## src/rtl/wb_arbiter_pkg.sv

```systemverilog
// Shared types and constants for the dual-lane writeback arbiter.
package wb_arbiter_pkg;

    localparam int         WB_DEPTH_DEFAULT = 4;
    localparam logic [4:0] REG_ZERO         = 5'd0;

    typedef struct packed {
        logic [4:0]  waddr;
        logic [31:0] wdata;
    } wb_entry_t;

    function automatic logic [31:0] wb_select_data(
        input logic        mem_to_reg,
        input logic [31:0] read_data,
        input logic [31:0] alu_result
    );
        return mem_to_reg ? read_data : alu_result;
    endfunction

endpackage

```

## src/rtl/wb_queue.sv

```systemverilog
// Generic FIFO accepting up to two pushes and one pop per cycle; push0 lands before push1.
module wb_queue
    import wb_arbiter_pkg::*;
#(
    parameter int DEPTH = WB_DEPTH_DEFAULT,
    localparam int AW = $clog2(DEPTH),
    localparam int CW = AW + 1
) (
    input  logic          clk,
    input  logic          reset,
    input  logic          i_push0,
    input  wb_entry_t     i_data0,
    input  logic          i_push1,
    input  wb_entry_t     i_data1,
    input  logic          i_pop,
    output wb_entry_t     o_head,
    output logic [CW-1:0] o_count
);

    localparam logic [AW:0]   PTR_ONE = {{AW{1'b0}}, 1'b1};
    localparam logic [AW:0]   PTR_TWO = {{(AW - 1){1'b0}}, 2'b10};
    localparam logic [CW-1:0] CNT_ZERO = {CW{1'b0}};

    wb_entry_t     r_mem [DEPTH];
    logic [AW:0]   r_wr_ptr;
    logic [AW:0]   r_rd_ptr;
    logic [CW-1:0] r_count;

    logic [AW:0]   w_slot1;
    logic [AW:0]   w_wr_ptr_next;
    logic [CW-1:0] w_count_next;

    // Slot for push1 and next-state pointer/occupancy arithmetic (pointers keep one extra wrap bit).
    always_comb begin
        w_slot1       = r_wr_ptr;
        w_wr_ptr_next = r_wr_ptr;
        w_count_next  = r_count;
        if (i_push0) begin
            w_slot1 = r_wr_ptr + PTR_ONE;
        end else begin
            w_slot1 = r_wr_ptr;
        end
        if (i_push0 && i_push1) begin
            w_wr_ptr_next = r_wr_ptr + PTR_TWO;
        end else if (i_push0 || i_push1) begin
            w_wr_ptr_next = r_wr_ptr + PTR_ONE;
        end else begin
            w_wr_ptr_next = r_wr_ptr;
        end
        w_count_next = r_count
                     + {{(CW - 1){1'b0}}, i_push0}
                     + {{(CW - 1){1'b0}}, i_push1}
                     - {{(CW - 1){1'b0}}, i_pop};
    end

    // Pointer and occupancy state.
    always_ff @(posedge clk) begin
        if (reset) begin
            r_wr_ptr <= {(AW + 1){1'b0}};
            r_rd_ptr <= {(AW + 1){1'b0}};
            r_count  <= CNT_ZERO;
        end else begin
            r_wr_ptr <= w_wr_ptr_next;
            if (i_pop) begin
                r_rd_ptr <= r_rd_ptr + PTR_ONE;
            end
            r_count <= w_count_next;
        end
    end

    // Storage; contents are don't-care after reset so no reset term.
    always_ff @(posedge clk) begin
        if (!reset) begin
            if (i_push0) begin
                r_mem[r_wr_ptr[AW-1:0]] <= i_data0;
            end
            if (i_push1) begin
                r_mem[w_slot1[AW-1:0]] <= i_data1;
            end
        end
    end

    assign o_head  = r_mem[r_rd_ptr[AW-1:0]];
    assign o_count = r_count;

endmodule

```

## src/rtl/wb_arbiter.sv

```systemverilog
// Dual-lane writeback arbiter: muxes, filters $zero writes and serialises both lanes into one RF port.
// Optional WB_WAW_SQUASH_EN: same-register dual writes keep only the younger lane.
module wb_arbiter
    import wb_arbiter_pkg::*;
#(
    parameter int WB_DEPTH = WB_DEPTH_DEFAULT,
    localparam int CW = $clog2(WB_DEPTH) + 1
) (
    input  logic          clk,
    input  logic          reset,
    input  logic          MemToReg0_in,
    input  logic          MemToReg1_in,
    input  logic          RegWrite0_in,
    input  logic          RegWrite1_in,
    input  logic [31:0]   alu_result0_in,
    input  logic [31:0]   alu_result1_in,
    input  logic [31:0]   read_data0_in,
    input  logic [31:0]   read_data1_in,
    input  logic [4:0]    write_reg0_in,
    input  logic [4:0]    write_reg1_in,
    output logic          stall_out,
    output logic          rf_we,
    output logic [4:0]    rf_waddr,
    output logic [31:0]   rf_wdata,
    output logic [CW-1:0] count_out
);

    localparam logic [CW-1:0] STALL_AT = CW'(WB_DEPTH - 1);
    localparam logic [CW-1:0] CNT_ZERO = {CW{1'b0}};

    wb_entry_t     w_entry0;
    wb_entry_t     w_entry1;
    wb_entry_t     w_head;
    logic          w_cand0;
    logic          w_cand1;
    logic          w_squash;
    logic          w_push0;
    logic          w_push1;
    logic          w_pop;
    logic [CW-1:0] w_count;

    // Lane muxing, candidate filtering and squash decision.
    always_comb begin
        w_entry0.waddr = write_reg0_in;
        w_entry0.wdata = wb_select_data(MemToReg0_in, read_data0_in, alu_result0_in);
        w_entry1.waddr = write_reg1_in;
        w_entry1.wdata = wb_select_data(MemToReg1_in, read_data1_in, alu_result1_in);
        w_cand0 = RegWrite0_in && (write_reg0_in != REG_ZERO);
        w_cand1 = RegWrite1_in && (write_reg1_in != REG_ZERO);
`ifdef WB_WAW_SQUASH_EN
        w_squash = w_cand0 && w_cand1 && (write_reg0_in == write_reg1_in);
`else
        w_squash = 1'b0;
`endif
        // Inputs on the reset edge and while stalled never reach the queue.
        w_push0 = !reset && !stall_out && w_cand0 && !w_squash;
        w_push1 = !reset && !stall_out && w_cand1;
    end

    // Stall depends only on registered occupancy; the head drains whenever present.
    always_comb begin
        stall_out = (w_count >= STALL_AT);
        rf_we     = (w_count != CNT_ZERO) && !reset;
        w_pop     = rf_we;
        rf_waddr  = w_head.waddr;
        rf_wdata  = w_head.wdata;
        count_out = w_count;
    end

    wb_queue #(
        .DEPTH (WB_DEPTH)
    ) u_queue (
        .clk     (clk),
        .reset   (reset),
        .i_push0 (w_push0),
        .i_data0 (w_entry0),
        .i_push1 (w_push1),
        .i_data1 (w_entry1),
        .i_pop   (w_pop),
        .o_head  (w_head),
        .o_count (w_count)
    );

endmodule

```

## config.mk

```make
export PLATFORM = ihp-sg13g2
export DESIGN_NAME = wb_arbiter
export DESIGN_NICKNAME = d
export VERILOG_FILES = /design/src/rtl/wb_arbiter_pkg.sv /design/src/rtl/wb_queue.sv /design/src/rtl/wb_arbiter.sv
export SDC_FILE = /design/constraint.sdc
export NUM_CORES = 1
export LEC_CHECK = 0
export ABC_CLOCK_PERIOD_IN_PS = 2000
export BUFFER_PORTS_ARGS = -buffer_cell sg13g2_buf_2
export CELL_PAD_IN_SITES_DETAIL_PLACEMENT = 1
export CELL_PAD_IN_SITES_GLOBAL_PLACEMENT = 1
export CORE_MARGIN = 20
export CORE_UTILIZATION = 46
export CTS_BUF_LIST = sg13g2_buf_8 sg13g2_buf_16
export DETAILED_ROUTE_END_ITERATION = 16
export GPL_TIMING_DRIVEN = 0
export PLACE_DENSITY = 0.83
export SYNTH_ARGS = -nofsm -noshare
export SYNTH_HDL_FRONTEND = slang
export SYNTH_HIERARCHICAL = 1
export SYNTH_SLANG_ARGS = --single-unit
```

## constraint.sdc

```tcl
create_clock -name clk -period 2 [get_ports clk]
set_clock_uncertainty 0.1 [all_clocks]
set_input_delay 0.1 -clock clk [delete_from_list [all_inputs] [get_ports clk]]
set_output_delay 0.1 -clock clk [all_outputs]
set_load 0.03 [all_outputs]
```

Yosys cells after proc, flatten, opt, wreduce, memory -nomap -nowiden
Memories as Yosys holds them, arrays and structs flattened. A register that Yosys moved wholly into a read port is not among the register bits.
Index checks and enable logic that the tools add are counted.
- bits in registers: 9
- bits in writable memories: 148
- bits of input ports: 144
- output and inout port bits: 42
- logic and storage cells: 38
- memories: 1
- memories (memory ; depth ; bits a word ; rd ports ; clocked after memory_dff ; write ports ; RTL line ; RTL):
    u_queue.r_mem ; 4 ; 37 ; 1 ; 1 ; 2 ; wb_queue.sv:24 ; wb_entry_t r_mem [DEPTH];
- add/sub/neg operators: 6
- magnitude comparators: 1
- multiplexer cells: 13
- reduce and logical (&&, ||, !) cells: 14
- operators by type and width (cell ; count):
    32-bit 2-to-1 mux ; 2
    5-bit nonzero test ; 2
    1-bit logical AND ; 7
    3-bit by 1-bit adder with 3-bit output ; 2
    3-bit by 1-bit adder with 3-bit output, second input constant ; 2
    1-bit 2-to-1 mux ; 6
    2-bit 2-to-1 mux ; 3
    3-bit 2-to-1 mux ; 2
    3-bit by 2-bit adder with 3-bit output, second input constant ; 1
    3-bit by 2-bit greater-or-equal comparator with 1-bit output, second input constant ; 1
    3-bit nonzero test ; 1
    3-bit by 1-bit subtractor with 3-bit output ; 1
    1-bit logical NOT ; 2
    2-bit nonzero test ; 1
    1-bit logical OR ; 1

Logic depth before layout (Yosys ltp)
Gate-level depths: netlist of the first run.
- word-level depth: 7
- mapped depth: 11
- depth with buffers taken out: 7

Modules after synthesis
The synthesis of the first run kept the hierarchy.
- by module, submodules not included (module ; times used ; cells an instance ; area each (µm²) ; seq. area each (µm²)):
    wb_queue ; 1 ; 799 ; 15077.4 ; 7691.2
    wb_arbiter ; 1 ; 84 ; 1634.8 ; 0.0

Worst setup path before layout of the first run
No wires, ideal clock.
- path type: register to register
- from: register u_queue.r_count[0], in the netlist u_queue/o_count[0]
- to: memory u_queue/r_mem[3][10] (netlist name)
- arrival: 1.491 ns
- data required time: 1.774 ns
- setup slack: 0.283 ns
- stages on the path, launching flop included: 11
- path buffers: 3
- period minus slack after synthesis: 1.717 ns
- cell sequence: dfrbpq_1 -> a21oi_1 -> inv_1 -> nor4_1 -> buf_8 -> nor2b_2 -> and2_2 -> buf_8 -> buf_2 -> a22oi_1 -> o21ai_1
- RTL lines (item ; RTL line ; RTL):
    start: declaration ; wb_queue.sv:27 ; logic [CW-1:0] r_count;
    start signal: assignment ; wb_queue.sv:67 ; r_count <= w_count_next;
    end: declaration ; wb_queue.sv:24 ;

==> out/qor.csv, run 1 <==
stage,metric,value,unit
status,status,finished with violations,
status,violations,fanout limit,
synthesis,synth_mux_area_share,15.8,%
die,fp.dieW,231,um
detailed_routing,drc_errors,0,
synthesis,syn_inst,883,
timing,rsz0062_at_grt,true,
clock_network,htreeDepth,5,
synthesis,synth-simple-area-share,4.40,%
detailed_routing,viasPerCell,6.39,
critical_path,worstPathRequired,2.12,ns
final_layout,nFillCells,2130,
critical_path,critPathArrivalTime,2.10,ns
clock_network,cts_root_buf,buf_8,
detailed_routing,dr_total_vias,9578,
final_layout,flow.area_growth_from_synthesis,46.3,%
timing,fmax,505,MHz
clock_network,path_clk_slew,0.03,ns
timing,drv_fanout,1,
timing,fin_setup_tns,0,ns
detailed_routing,routed_wirelength,57400,um
detailed_routing,metal3WireLength,22900,um
timing,max-slew-margin-rel,86.4,%
die,core-area,0.0352,sq mm
detailed_routing,wl_metal2,30300,um
clock_network,clk_latency,0.37,ns
die,die-area,0.0532,sq mm
place,place_hpwl,36200,um
final_layout,drive_gt1_share,25.0,%
place,place_inst,1291,
final_layout,nNetsFinal,1641,
critical_path,critical_path_class,input port to register,
final_layout,mostFrequentLayoutCell,buf_2,
synthesis,synth_xor_area_share,0.695,%
final_layout,final_cell_mix,"buf_2, tiehi, inv_1",
global_route,grt_usage,13.8,%
die,io_pins,186,
critical_path,critPathLaunchType,input port,
clock_network,max-clock-path-buffers,3,
power_and_ir_drop,p_leak,744,nW
critical_path,path_max_fanout,8,
synthesis,synth_comb_area_leader,compound AO/OA/AOI/OAI gates,
synthesis,ys_ff_latch,157,
power_and_ir_drop,peakVddDrop,7.52,mV
die,start_util,47.5,%
clock_network,cts_buffers,49,
detailed_routing,detail_route.wl_per_cell,38.3,um
synthesis,syn_area_per_cell,18.9,sq um
clock_network,tritoncts,built,
global_route,grt_max_degree,17,
timing,tightest_slew,0.342,ns
global_route,grt_pass1_vias,9734,
min_path,min_path_type,input port to register,
timing,finalHoldViolCount,0,
die,row_count,49,
final_layout,fin_cells,1498,
flow_run,max-cap-violations,0,
final_layout,fin_util,69.5,%
critical_path,crit_path_end_kind,register,
die,die_h,231,um
synthesis,synth_warnings,4,
timing,fin_crit,1.98,ns
global_route,antenna_found_initial,0,
synthesis,yosysSeqAreaShare,46.0,%
global_route,grt_pass1_wl,82200,um
detailed_routing,metal4WireLength,4110,um
place,routabilityCongestion,0.569,
die,tap_cells,0,
timing,slew_viol_final,0,
final_layout,antennaDiodeCount,0,
detailed_routing,ant_nets,0,
clock_network,cts_sinks,157,
synthesis,synth_area,0.0167,sq mm
timing,finalSetupViolations,0,
detailed_routing,drt_iter0_markers,751,
global_route,grt_overflow_total,0,
synthesis,synth.distinct_cells,31,
synthesis,synth_compound_area_share,18.3,%
timing,period_share,99.0,%
timing,timing.hold.ws,0.0213,ns
detailed_routing,first_pass_iters,5,
place,numPortBuffers,183,
power_and_ir_drop,p_per_area,621,mW/mm^2
[power breakdown]
part / switching, mW / internal [mW]
sequential: 0.591 / 6.24
combinational: 2.52 / 2.31
clock: 1.16 / 2.38
[metal layers]
metal / up-vias / share of wire [%] / track usage (%)
Metal2: 4707 / 53 / 36.6
Metal1: 4383 / - / -
Metal5: - / 0.15 / 0
Metal4: 6 / 7.2 / 1.19
Metal3: 482 / 40 / 19.6
[area by class of cell]
cell class	count	area, sq um	area share (%)
sequential	157	7700	31.5
multi-input combinational	498	6570	26.9
timing repair buffer	407	5030	20.5
buffer	74	1670	6.83
clock buffer	49	1500	6.15
tie	157	1140	4.66
inverter	153	835	3.41
clock inverter	3	16.3	0.0668
[through the flow]
stage	cell area [sq um]	total power, mW	setup slack [ns]
2_1_floorplan	17900	9.59	0.283
3_3_place_gp	19500	10.8	0.198
3_5_place_dp	20000	11.1	-0.614
4_1_cts	24300	14.9	0.000544
5_1_grt	24500	15.7	-0.0315
6_report	24500	15.2	0.0210
[kinds of logic after synthesis]
kind of cell	after synthesis
compound gates	306
xor+xnor	8
other cells	1
buf+inv	227
flops	157
simple gates	80
mux	104
[registers in the layout, indices dropped and copies added, names as in the netlist, named ones only]
| name | flops |
|---|---|
| u_queue/o_count | 3 |
| u_queue/r_mem | 148 |
| u_queue/r_rd_ptr | 2 |
| u_queue/r_wr_ptr | 2 |
[critical path: stages]
cell           delay, ns
dlygate4sd3_1       0.37
buf_2               0.11
nor4_1              0.18
nor2b_2             0.15
nor4_2              0.05
buf_1               0.08
buf_1               0.08
xor2_1              0.13
and3_2              0.14
or2_2               0.16
buf_16              0.09
buf_8               0.10
buf_16              0.08
buf_4               0.11
o21ai_1             0.16
[synth_stat cells]
library cell  count  share of area [%]
dfrbpq_1        157                 46
inv_1           153                5.0
a22oi_1         151                9.8
o21ai_1         149                8.1
mux2_1           63                6.8
and2_1           41                2.2
mux4_1           37                8.4
buf_4            21                1.8
buf_8            20                2.8
buf_16           16                4.3
buf_2            11               0.60
nor2_1           11               0.48
buf_1             6               0.26
nor2b_1           6               0.33
xnor2_1           6               0.52
a21oi_1           4               0.22
mux2_2            4               0.48
nor3_1            4               0.22
nor4_1            4               0.26
a21o_1            2               0.15
and2_2            2               0.13
and3_2            2               0.15
nand2_1           2              0.087
nor2b_2           2               0.15
or2_2             2               0.13
xor2_1            2               0.17
and3_1            1              0.076
nand2b_1          1              0.054
nand3_1           1              0.054
or2_1             1              0.054
tiehi             1              0.043
[timing repair]
action	in CTS	in global routing
hold buffers	148	0
endpoints found under the setup margin	166	129
pin swaps	1	4
gates resized for setup	84	30
endpoints found under the hold margin	122	0
setup buffers	1	6
[worst paths after layout]
path | start | to | slack (ns) | depth (start not counted)
worst max register to register | u_queue/o_count[1] | u_queue/r_mem[3][19] | 0.05 | 13
worst min-delay path | read_data0_in[13] | u_queue/r_mem[2][13] | 0.02 | 4
worst max-delay path | write_reg0_in[3] | u_queue/r_mem[3][19] | 0.02 | 15
worst min register to register | u_queue/r_mem[1][23] | u_queue/r_mem[1][23] | 0.20 | 2
(Power assumes the default switching activity.)
==> run 2, diff against run 1 <==
--- a/config.mk
+++ b/config.mk
@@ -9,7 +9,6 @@
 export BUFFER_PORTS_ARGS = -buffer_cell sg13g2_buf_2
 export CELL_PAD_IN_SITES_DETAIL_PLACEMENT = 1
 export CELL_PAD_IN_SITES_GLOBAL_PLACEMENT = 1
-export CORE_MARGIN = 20
 export CORE_UTILIZATION = 46
 export CTS_BUF_LIST = sg13g2_buf_8 sg13g2_buf_16
 export DETAILED_ROUTE_END_ITERATION = 16
==> run 2 against run 1 <==
Effect of this change: the flow still finishes with violations (fanout limit); count of clock-buffer cells in the layout unchanged; via count decreased by 3.1%; wire length decreased by 6.2%; global-route usage decreased by 0.20 points.
==> out/qor.csv, run 2 (synthesized netlist as in run 1, its figures left out) <==
stage,metric,value,unit
place,place_hpwl,35700,um
die,core-area,0.0359,sq mm
critical_path,crit_path_end_kind,register,
critical_path,worstReg2RegEnd,u_queue/r_mem[0][30],
place,place_inst,1291,
detailed_routing,metal3WireLength,21900,um
critical_path,reg2reg_slack,0.09,ns
die,io_pins,186,
detailed_routing,drt_iter0_markers,778,
power_and_ir_drop,p_int,10.9,mW
final_layout,largest_reg_flops,148,
final_layout,drive_gt1_share,25.7,%
detailed_routing,routed_wirelength,53800,um
final_layout,fin_cells,1486,
status,violations,fanout limit,
flow_run,max-cap-violations,0,
die,die_h,226,um
timing,timing.hold.ws,0.0169,ns
detailed_routing,first_pass_iters,5,
timing,max-slew-margin-rel,86.2,%
global_route,grt_max_degree,17,
clock_network,path_clk_slew,0.03,ns
detailed_routing,detail_route.wl_per_cell,36.2,um
place,place_area,0.0200,sq mm
status,status,finished with violations,
min_path,hp-start,alu_result0_in[25],
power_and_ir_drop,p_leak,798,nW
clock_network,cts_sinks,157,
min_path,whs_endpoint,u_queue/r_mem[1][25],
timing,fmax,505,MHz
min_path,hold_depth,4,
timing,finalSetupViolations,0,
place,numPortBuffers,183,
clock_network,tritoncts,built,
power_and_ir_drop,p_seq_share,44.9,%
critical_path,worstPathRequired,2.13,ns
final_layout,nNetsFinal,1629,
critical_path,critical_path_class,input port to register,
clock_network,htreeDepth,5,
timing,drv_fanout,1,
detailed_routing,viasPerCell,6.25,
clock_network,cts_root_buf,buf_8,
die,start_util,46.5,%
detailed_routing,drc_errors,0,
final_layout,fin_util,67.9,%
power_and_ir_drop,p_sw_share,27.6,%
final_layout,flow.area_growth_from_synthesis,46.0,%
global_route,grt_overflow_total,0,
critical_path,cpMaxStageDelayCell,dlygate4sd3_1,
die,die-area,0.0509,sq mm
clock_network,clk_latency,0.37,ns
global_route,grt_usage,13.6,%
power_and_ir_drop,peakVddDrop,10.1,mV
timing,tightest_slew,0.346,ns
critical_path,reg2reg_depth,14,
critical_path,critPathArrivalTime,2.10,ns
critical_path,crit_chain,"dlygate4sd3_1, buf_2, nor4_1, nor2b_1, nor4_2, buf_8, buf_4, or2_1, buf_2, a22oi_1, nor2_1, buf_4, buf_8, buf_8, buf_2, o21ai_1",
clock_network,max-clock-path-buffers,3,
final_layout,fin_area,0.0244,sq mm
timing,fin_setup_tns,0,ns
power_and_ir_drop,pwr-share-clk,23.1,%
critical_path,critPathLaunchType,input port,
detailed_routing,dr_total_vias,9282,
timing,slew_viol_final,0,
timing,finalHoldViolCount,0,
timing,period_share,98.9,%
power_and_ir_drop,p_sw,4.16,mW
detailed_routing,wl_metal2,28700,um
detailed_routing,ant_nets,0,
die,row_count,50,
die,fp.dieW,226,um
final_layout,mostFrequentLayoutCell,buf_2,
die,tap_cells,0,
global_route,grt_pass1_wl,77800,um
final_layout,antennaDiodeCount,0,
global_route,grt_pass1_vias,9621,
critical_path,slowest_delay,0.37,ns
clock_network,cts_buffers,49,
power_and_ir_drop,p_comb_share,32.0,%
final_layout,final_cell_mix,"buf_2, tiehi, inv_1",
global_route,antenna_found_initial,0,
timing,fin_crit,1.98,ns
place,routabilityCongestion,0.547,
critical_path,r2r-start,u_queue/o_count[0],
min_path,min_path_type,input port to register,
power_and_ir_drop,p_per_area,619,mW/mm^2
detailed_routing,metal4WireLength,3150,um
critical_path,path_max_fanout,8,
run 2: per-stage QoR:
stage / worst slack (ns) / power [mW]
after global placement: 0.191 / 10.8
after detailed placement: -0.642 / 11.1
final: 0.0217 / 15.1
after global routing: -0.0589 / 15.7
after floorplan: 0.283 / 9.59
after CTS: 0.00202 / 14.9
run 2: area by class of cell:
type / instances / area [sq um]
inverters: 153 / 835
plain buffers: 74 / 1740
clock inverters: 3 / 16.3
multi-input cells: 498 / 6580
flip-flops and latches: 157 / 7700
repair buffers: 395 / 4890
fillers: 2158 / 11500
tie cells: 157 / 1140
clock buffers: 49 / 1500
run 2: power by group through the flow:
stage	Combinational (mW)	Clock [mW]	Sequential, mW
2_1_floorplan	2.98	0	6.61
3_3_place_gp	4.10	0	6.72
3_5_place_dp	4.34	0	6.78
4_1_cts	4.61	3.49	6.76
5_1_grt	5.15	3.64	6.88
6_report	4.83	3.49	6.79
run 2: layer usage:
metal | vias to the layer above | part of all wire (%) | global-route usage [%]
Metal3 | 399 | 41 | 19.9
Metal1 | 4361 | - | -
Metal4 | 11 | 5.9 | 0.930
Metal5 | - | 0.17 | 0
Metal2 | 4511 | 53 | 35.5
run 2: worst max path at each step:
stage | start | end | slack (ns)
3_3_place_gp | u_queue/o_count[0] | u_queue/r_mem[3][24] | 0.19
6_report | write_reg0_in[3] | u_queue/r_mem[2][14] | 0.02
5_1_grt | u_queue/o_count[0] | u_queue/r_mem[0][19] | -0.06
3_5_place_dp | u_queue/o_count[0] | u_queue/r_mem[1][29] | -0.64
2_1_floorplan | u_queue/o_count[0] | u_queue/r_mem[3][10] | 0.28
4_1_cts | u_queue/o_count[0] | u_queue/r_mem[2][34] | 0.002
run 2: what timing repair did:
action / CTS / global route
hold endpoints to repair: 121 / 1
gates resized for setup: 92 / 44
endpoints found under the setup margin: 164 / 125
setup buffers: 0 / 8
pin swaps: 2 / 5
hold buffers: 134 / 1
run 2: critical path, delay by kind of cell:
kind | cells | cell delay [ns]
simple gates | 5 | 0.59
buf+inv | 9 | 1.17
compound gates | 2 | 0.24
==> run 3, diff against run 2 <==
--- a/config.mk
+++ b/config.mk
@@ -9,6 +9,7 @@
 export BUFFER_PORTS_ARGS = -buffer_cell sg13g2_buf_2
 export CELL_PAD_IN_SITES_DETAIL_PLACEMENT = 1
 export CELL_PAD_IN_SITES_GLOBAL_PLACEMENT = 1
+export CORE_MARGIN = 25
 export CORE_UTILIZATION = 46
 export CTS_BUF_LIST = sg13g2_buf_8 sg13g2_buf_16
 export DETAILED_ROUTE_END_ITERATION = 16
==> run 3 against run 2 <==
Effect of this change: the flow finishes with violations (hold timing, fanout limit, setup timing); combinational power is 1% higher; count of clock-buffer cells in the layout stayed put; clock power is 1% higher; non-clock buffer count is 8 higher; cell area is 0.18% higher; core utilization is 0.12 points higher; cell count is 0.54% higher; critical path depth is 2 lower; sequential power hardly changed; global-route usage is 0.71 points lower; largest power group unchanged; total power is 0.74% higher; die area is 14% higher.
==> out/qor.csv, run 3 (synthesized netlist as in run 1, its figures left out) <==
stage,metric,value,unit
critical_path,path_max_fanout,8,
place,routabilityCongestion,0.555,
die,row_count,50,
place,numPortBuffers,183,
global_route,grt_pass1_wl,82900,um
global_route,grt_overflow_total,0,
detailed_routing,detail_route.wl_per_cell,38.8,um
detailed_routing,drt_iter0_markers,785,
clock_network,tritoncts,built,
die,fp.dieW,241,um
timing,max-slew-margin-rel,86.4,%
global_route,grt_usage,12.9,%
final_layout,nNetsFinal,1637,
place,place_hpwl,37100,um
detailed_routing,ant_nets,0,
detailed_routing,viasPerCell,6.37,
critical_path,worstPathRequired,2.12,ns
timing,drv_fanout,1,
min_path,min_path_type,input port to register,
critical_path,crit_path_end_kind,register,
clock_network,clk_latency,0.37,ns
detailed_routing,dr_total_vias,9522,
critical_path,critical-path-top-delay-family,buffers and inverters,
timing,finalSetupViolations,2,
critical_path,worstReg2RegEnd,u_queue/r_mem[2][16],
die,start_util,46.5,%
timing,fmax,496,MHz
min_path,hp-start,alu_result0_in[31],
critical_path,reg2reg_depth,13,
clock_network,htreeDepth,5,
critical_path,crit_chain,"dlygate4sd3_1, buf_2, nor4_2, nor2b_2, nor4_2, buf_8, buf_1, mux2_1, buf_4, buf_2, buf_4, buf_1, a22oi_1, o21ai_1",
final_layout,final_cell_mix,"buf_2, tiehi, inv_1, dfrbpq_1, a22oi_1",
critical_path,slowest_delay,0.37,ns
min_path,hold_depth,4,
clock_network,cts_buffers,49,
timing,finalHoldViolCount,1,
clock_network,cts_sinks,157,
critical_path,critical_path_class,input port to register,
timing,setup_ws,-0.0178,ns
global_route,grt_max_degree,17,
status,status,finished with violations,
final_layout,drive_gt1_share,25.4,%
critical_path,r2r-start,u_queue/o_count[1],
timing,timing.hold.ws,-0.00776,ns
final_layout,antennaDiodeCount,0,
timing,slew_viol_final,0,
detailed_routing,routed_wirelength,57900,um
critical_path,cpMaxStageDelayCell,dlygate4sd3_1,
flow_run,max-cap-violations,0,
final_layout,flow.area_growth_from_synthesis,46.2,%
timing,tightest_slew,0.341,ns
global_route,antenna_found_initial,0,
timing,period_share,101,%
final_layout,fin_util,68.0,%
final_layout,largest_reg_flops,148,
power_and_ir_drop,p_leak,792,nW
critical_path,worst-path-buf-inv,8,
clock_network,max-clock-path-buffers,3,
detailed_routing,first_pass_iters,5,
status,violations,"hold timing, fanout limit, setup timing",
critical_path,critPathArrivalTime,2.14,ns
timing,fin_crit,2.02,ns
global_route,grt_pass1_vias,9863,
die,io_pins,186,
die,die_h,241,um
clock_network,cts_root_buf,buf_8,
detailed_routing,drc_errors,0,
power_and_ir_drop,p_per_area,623,mW/mm^2
final_layout,mostFrequentLayoutCell,buf_2,
critical_path,critPathLaunchType,input port,
power_and_ir_drop,peakVddDrop,11.0,mV
critical_path,reg2reg_slack,0.04,ns
die,die-area,0.0579,sq mm
die,core-area,0.0359,sq mm
min_path,whs_endpoint,u_queue/r_mem[1][31],
clock_network,path_clk_slew,0.03,ns
die,tap_cells,0,
[run 3: cell types whose count changed in the layout (fill, tap and decap cells not counted), sizes merged]
cell | before | now
dlygate4sd3 | 135 | 144
buf | 383 | 382
[run 3: worst max-delay path by stage]
stage	depth (start not counted)	slack, ns	end	startpoint
detailed placement	13	-0.65	u_queue/r_mem[3][18]	u_queue/o_count[0]
floorplan	10	0.28	u_queue/r_mem[3][10]	u_queue/o_count[0]
global route	14	-0.04	u_queue/r_mem[2][16]	write_reg0_in[3]
finish	14	-0.02	u_queue/r_mem[2][16]	write_reg0_in[3]
CTS	13	0.001	u_queue/r_mem[0][32]	u_queue/o_count[0]
global placement	10	0.22	u_queue/r_mem[3][16]	u_queue/o_count[0]
[run 3: area by class of cell]
cell class                 instances  area [sq um]
clock buffer                      49          1500
inverter                         153           835
tie                              157          1140
sequential                       157          7690
multi-input combinational        498          6580
buffer                            74          1660
clock inverter                     3          16.3
fill                            2177         11500
timing repair buffer             403          5020
[run 3: timing repair]
item | 4_1_cts | 5_1_grt
setup buffers | 1 | 6
resized for setup | 85 | 41
hold buffers | 145 | 0
setup endpoints to repair | 165 | 121
pin swaps | 1 | 4
hold endpoints to repair | 123 | 0
[run 3: through the flow]
step / instances / area (sq um) / setup TNS (ns) / power, mW / worst slack [ns]
finish: 1494 / 24400 / -0.0197 / 15.2 / -0.0178
global placement: 1222 / 19500 / 0 / 10.9 / 0.221
global route: 1494 / 24400 / -0.170 / 15.8 / -0.0388
CTS: 1489 / 24200 / 0 / 14.9 / 0.00119
floorplan: 1039 / 17900 / 0 / 9.59 / 0.283
detailed placement: 1291 / 20000 / -61.35 / 11.2 / -0.652
[run 3: metal layers]
metal / global-route usage, % / vias up / routed length (um)
Metal5: 0 / - / 134
Metal3: 18.2 / 613 / 22600
Metal2: 34.3 / 4521 / 30000
Metal1: - / 4373 / -
Metal4: 1.03 / 15 / 5170
[run 3: tightest hold or removal path: stages]
cell and delay [ns]:
buf_2 0.05, mux2_2 0.12, a22oi_1 0.08, o21ai_1 0.04
[run 3: report_power, final]
part           switching [mW]  internal [mW]
logic                    2.55           2.33
clock network            1.16           2.38
registers               0.567           6.24
total                    4.28           10.9
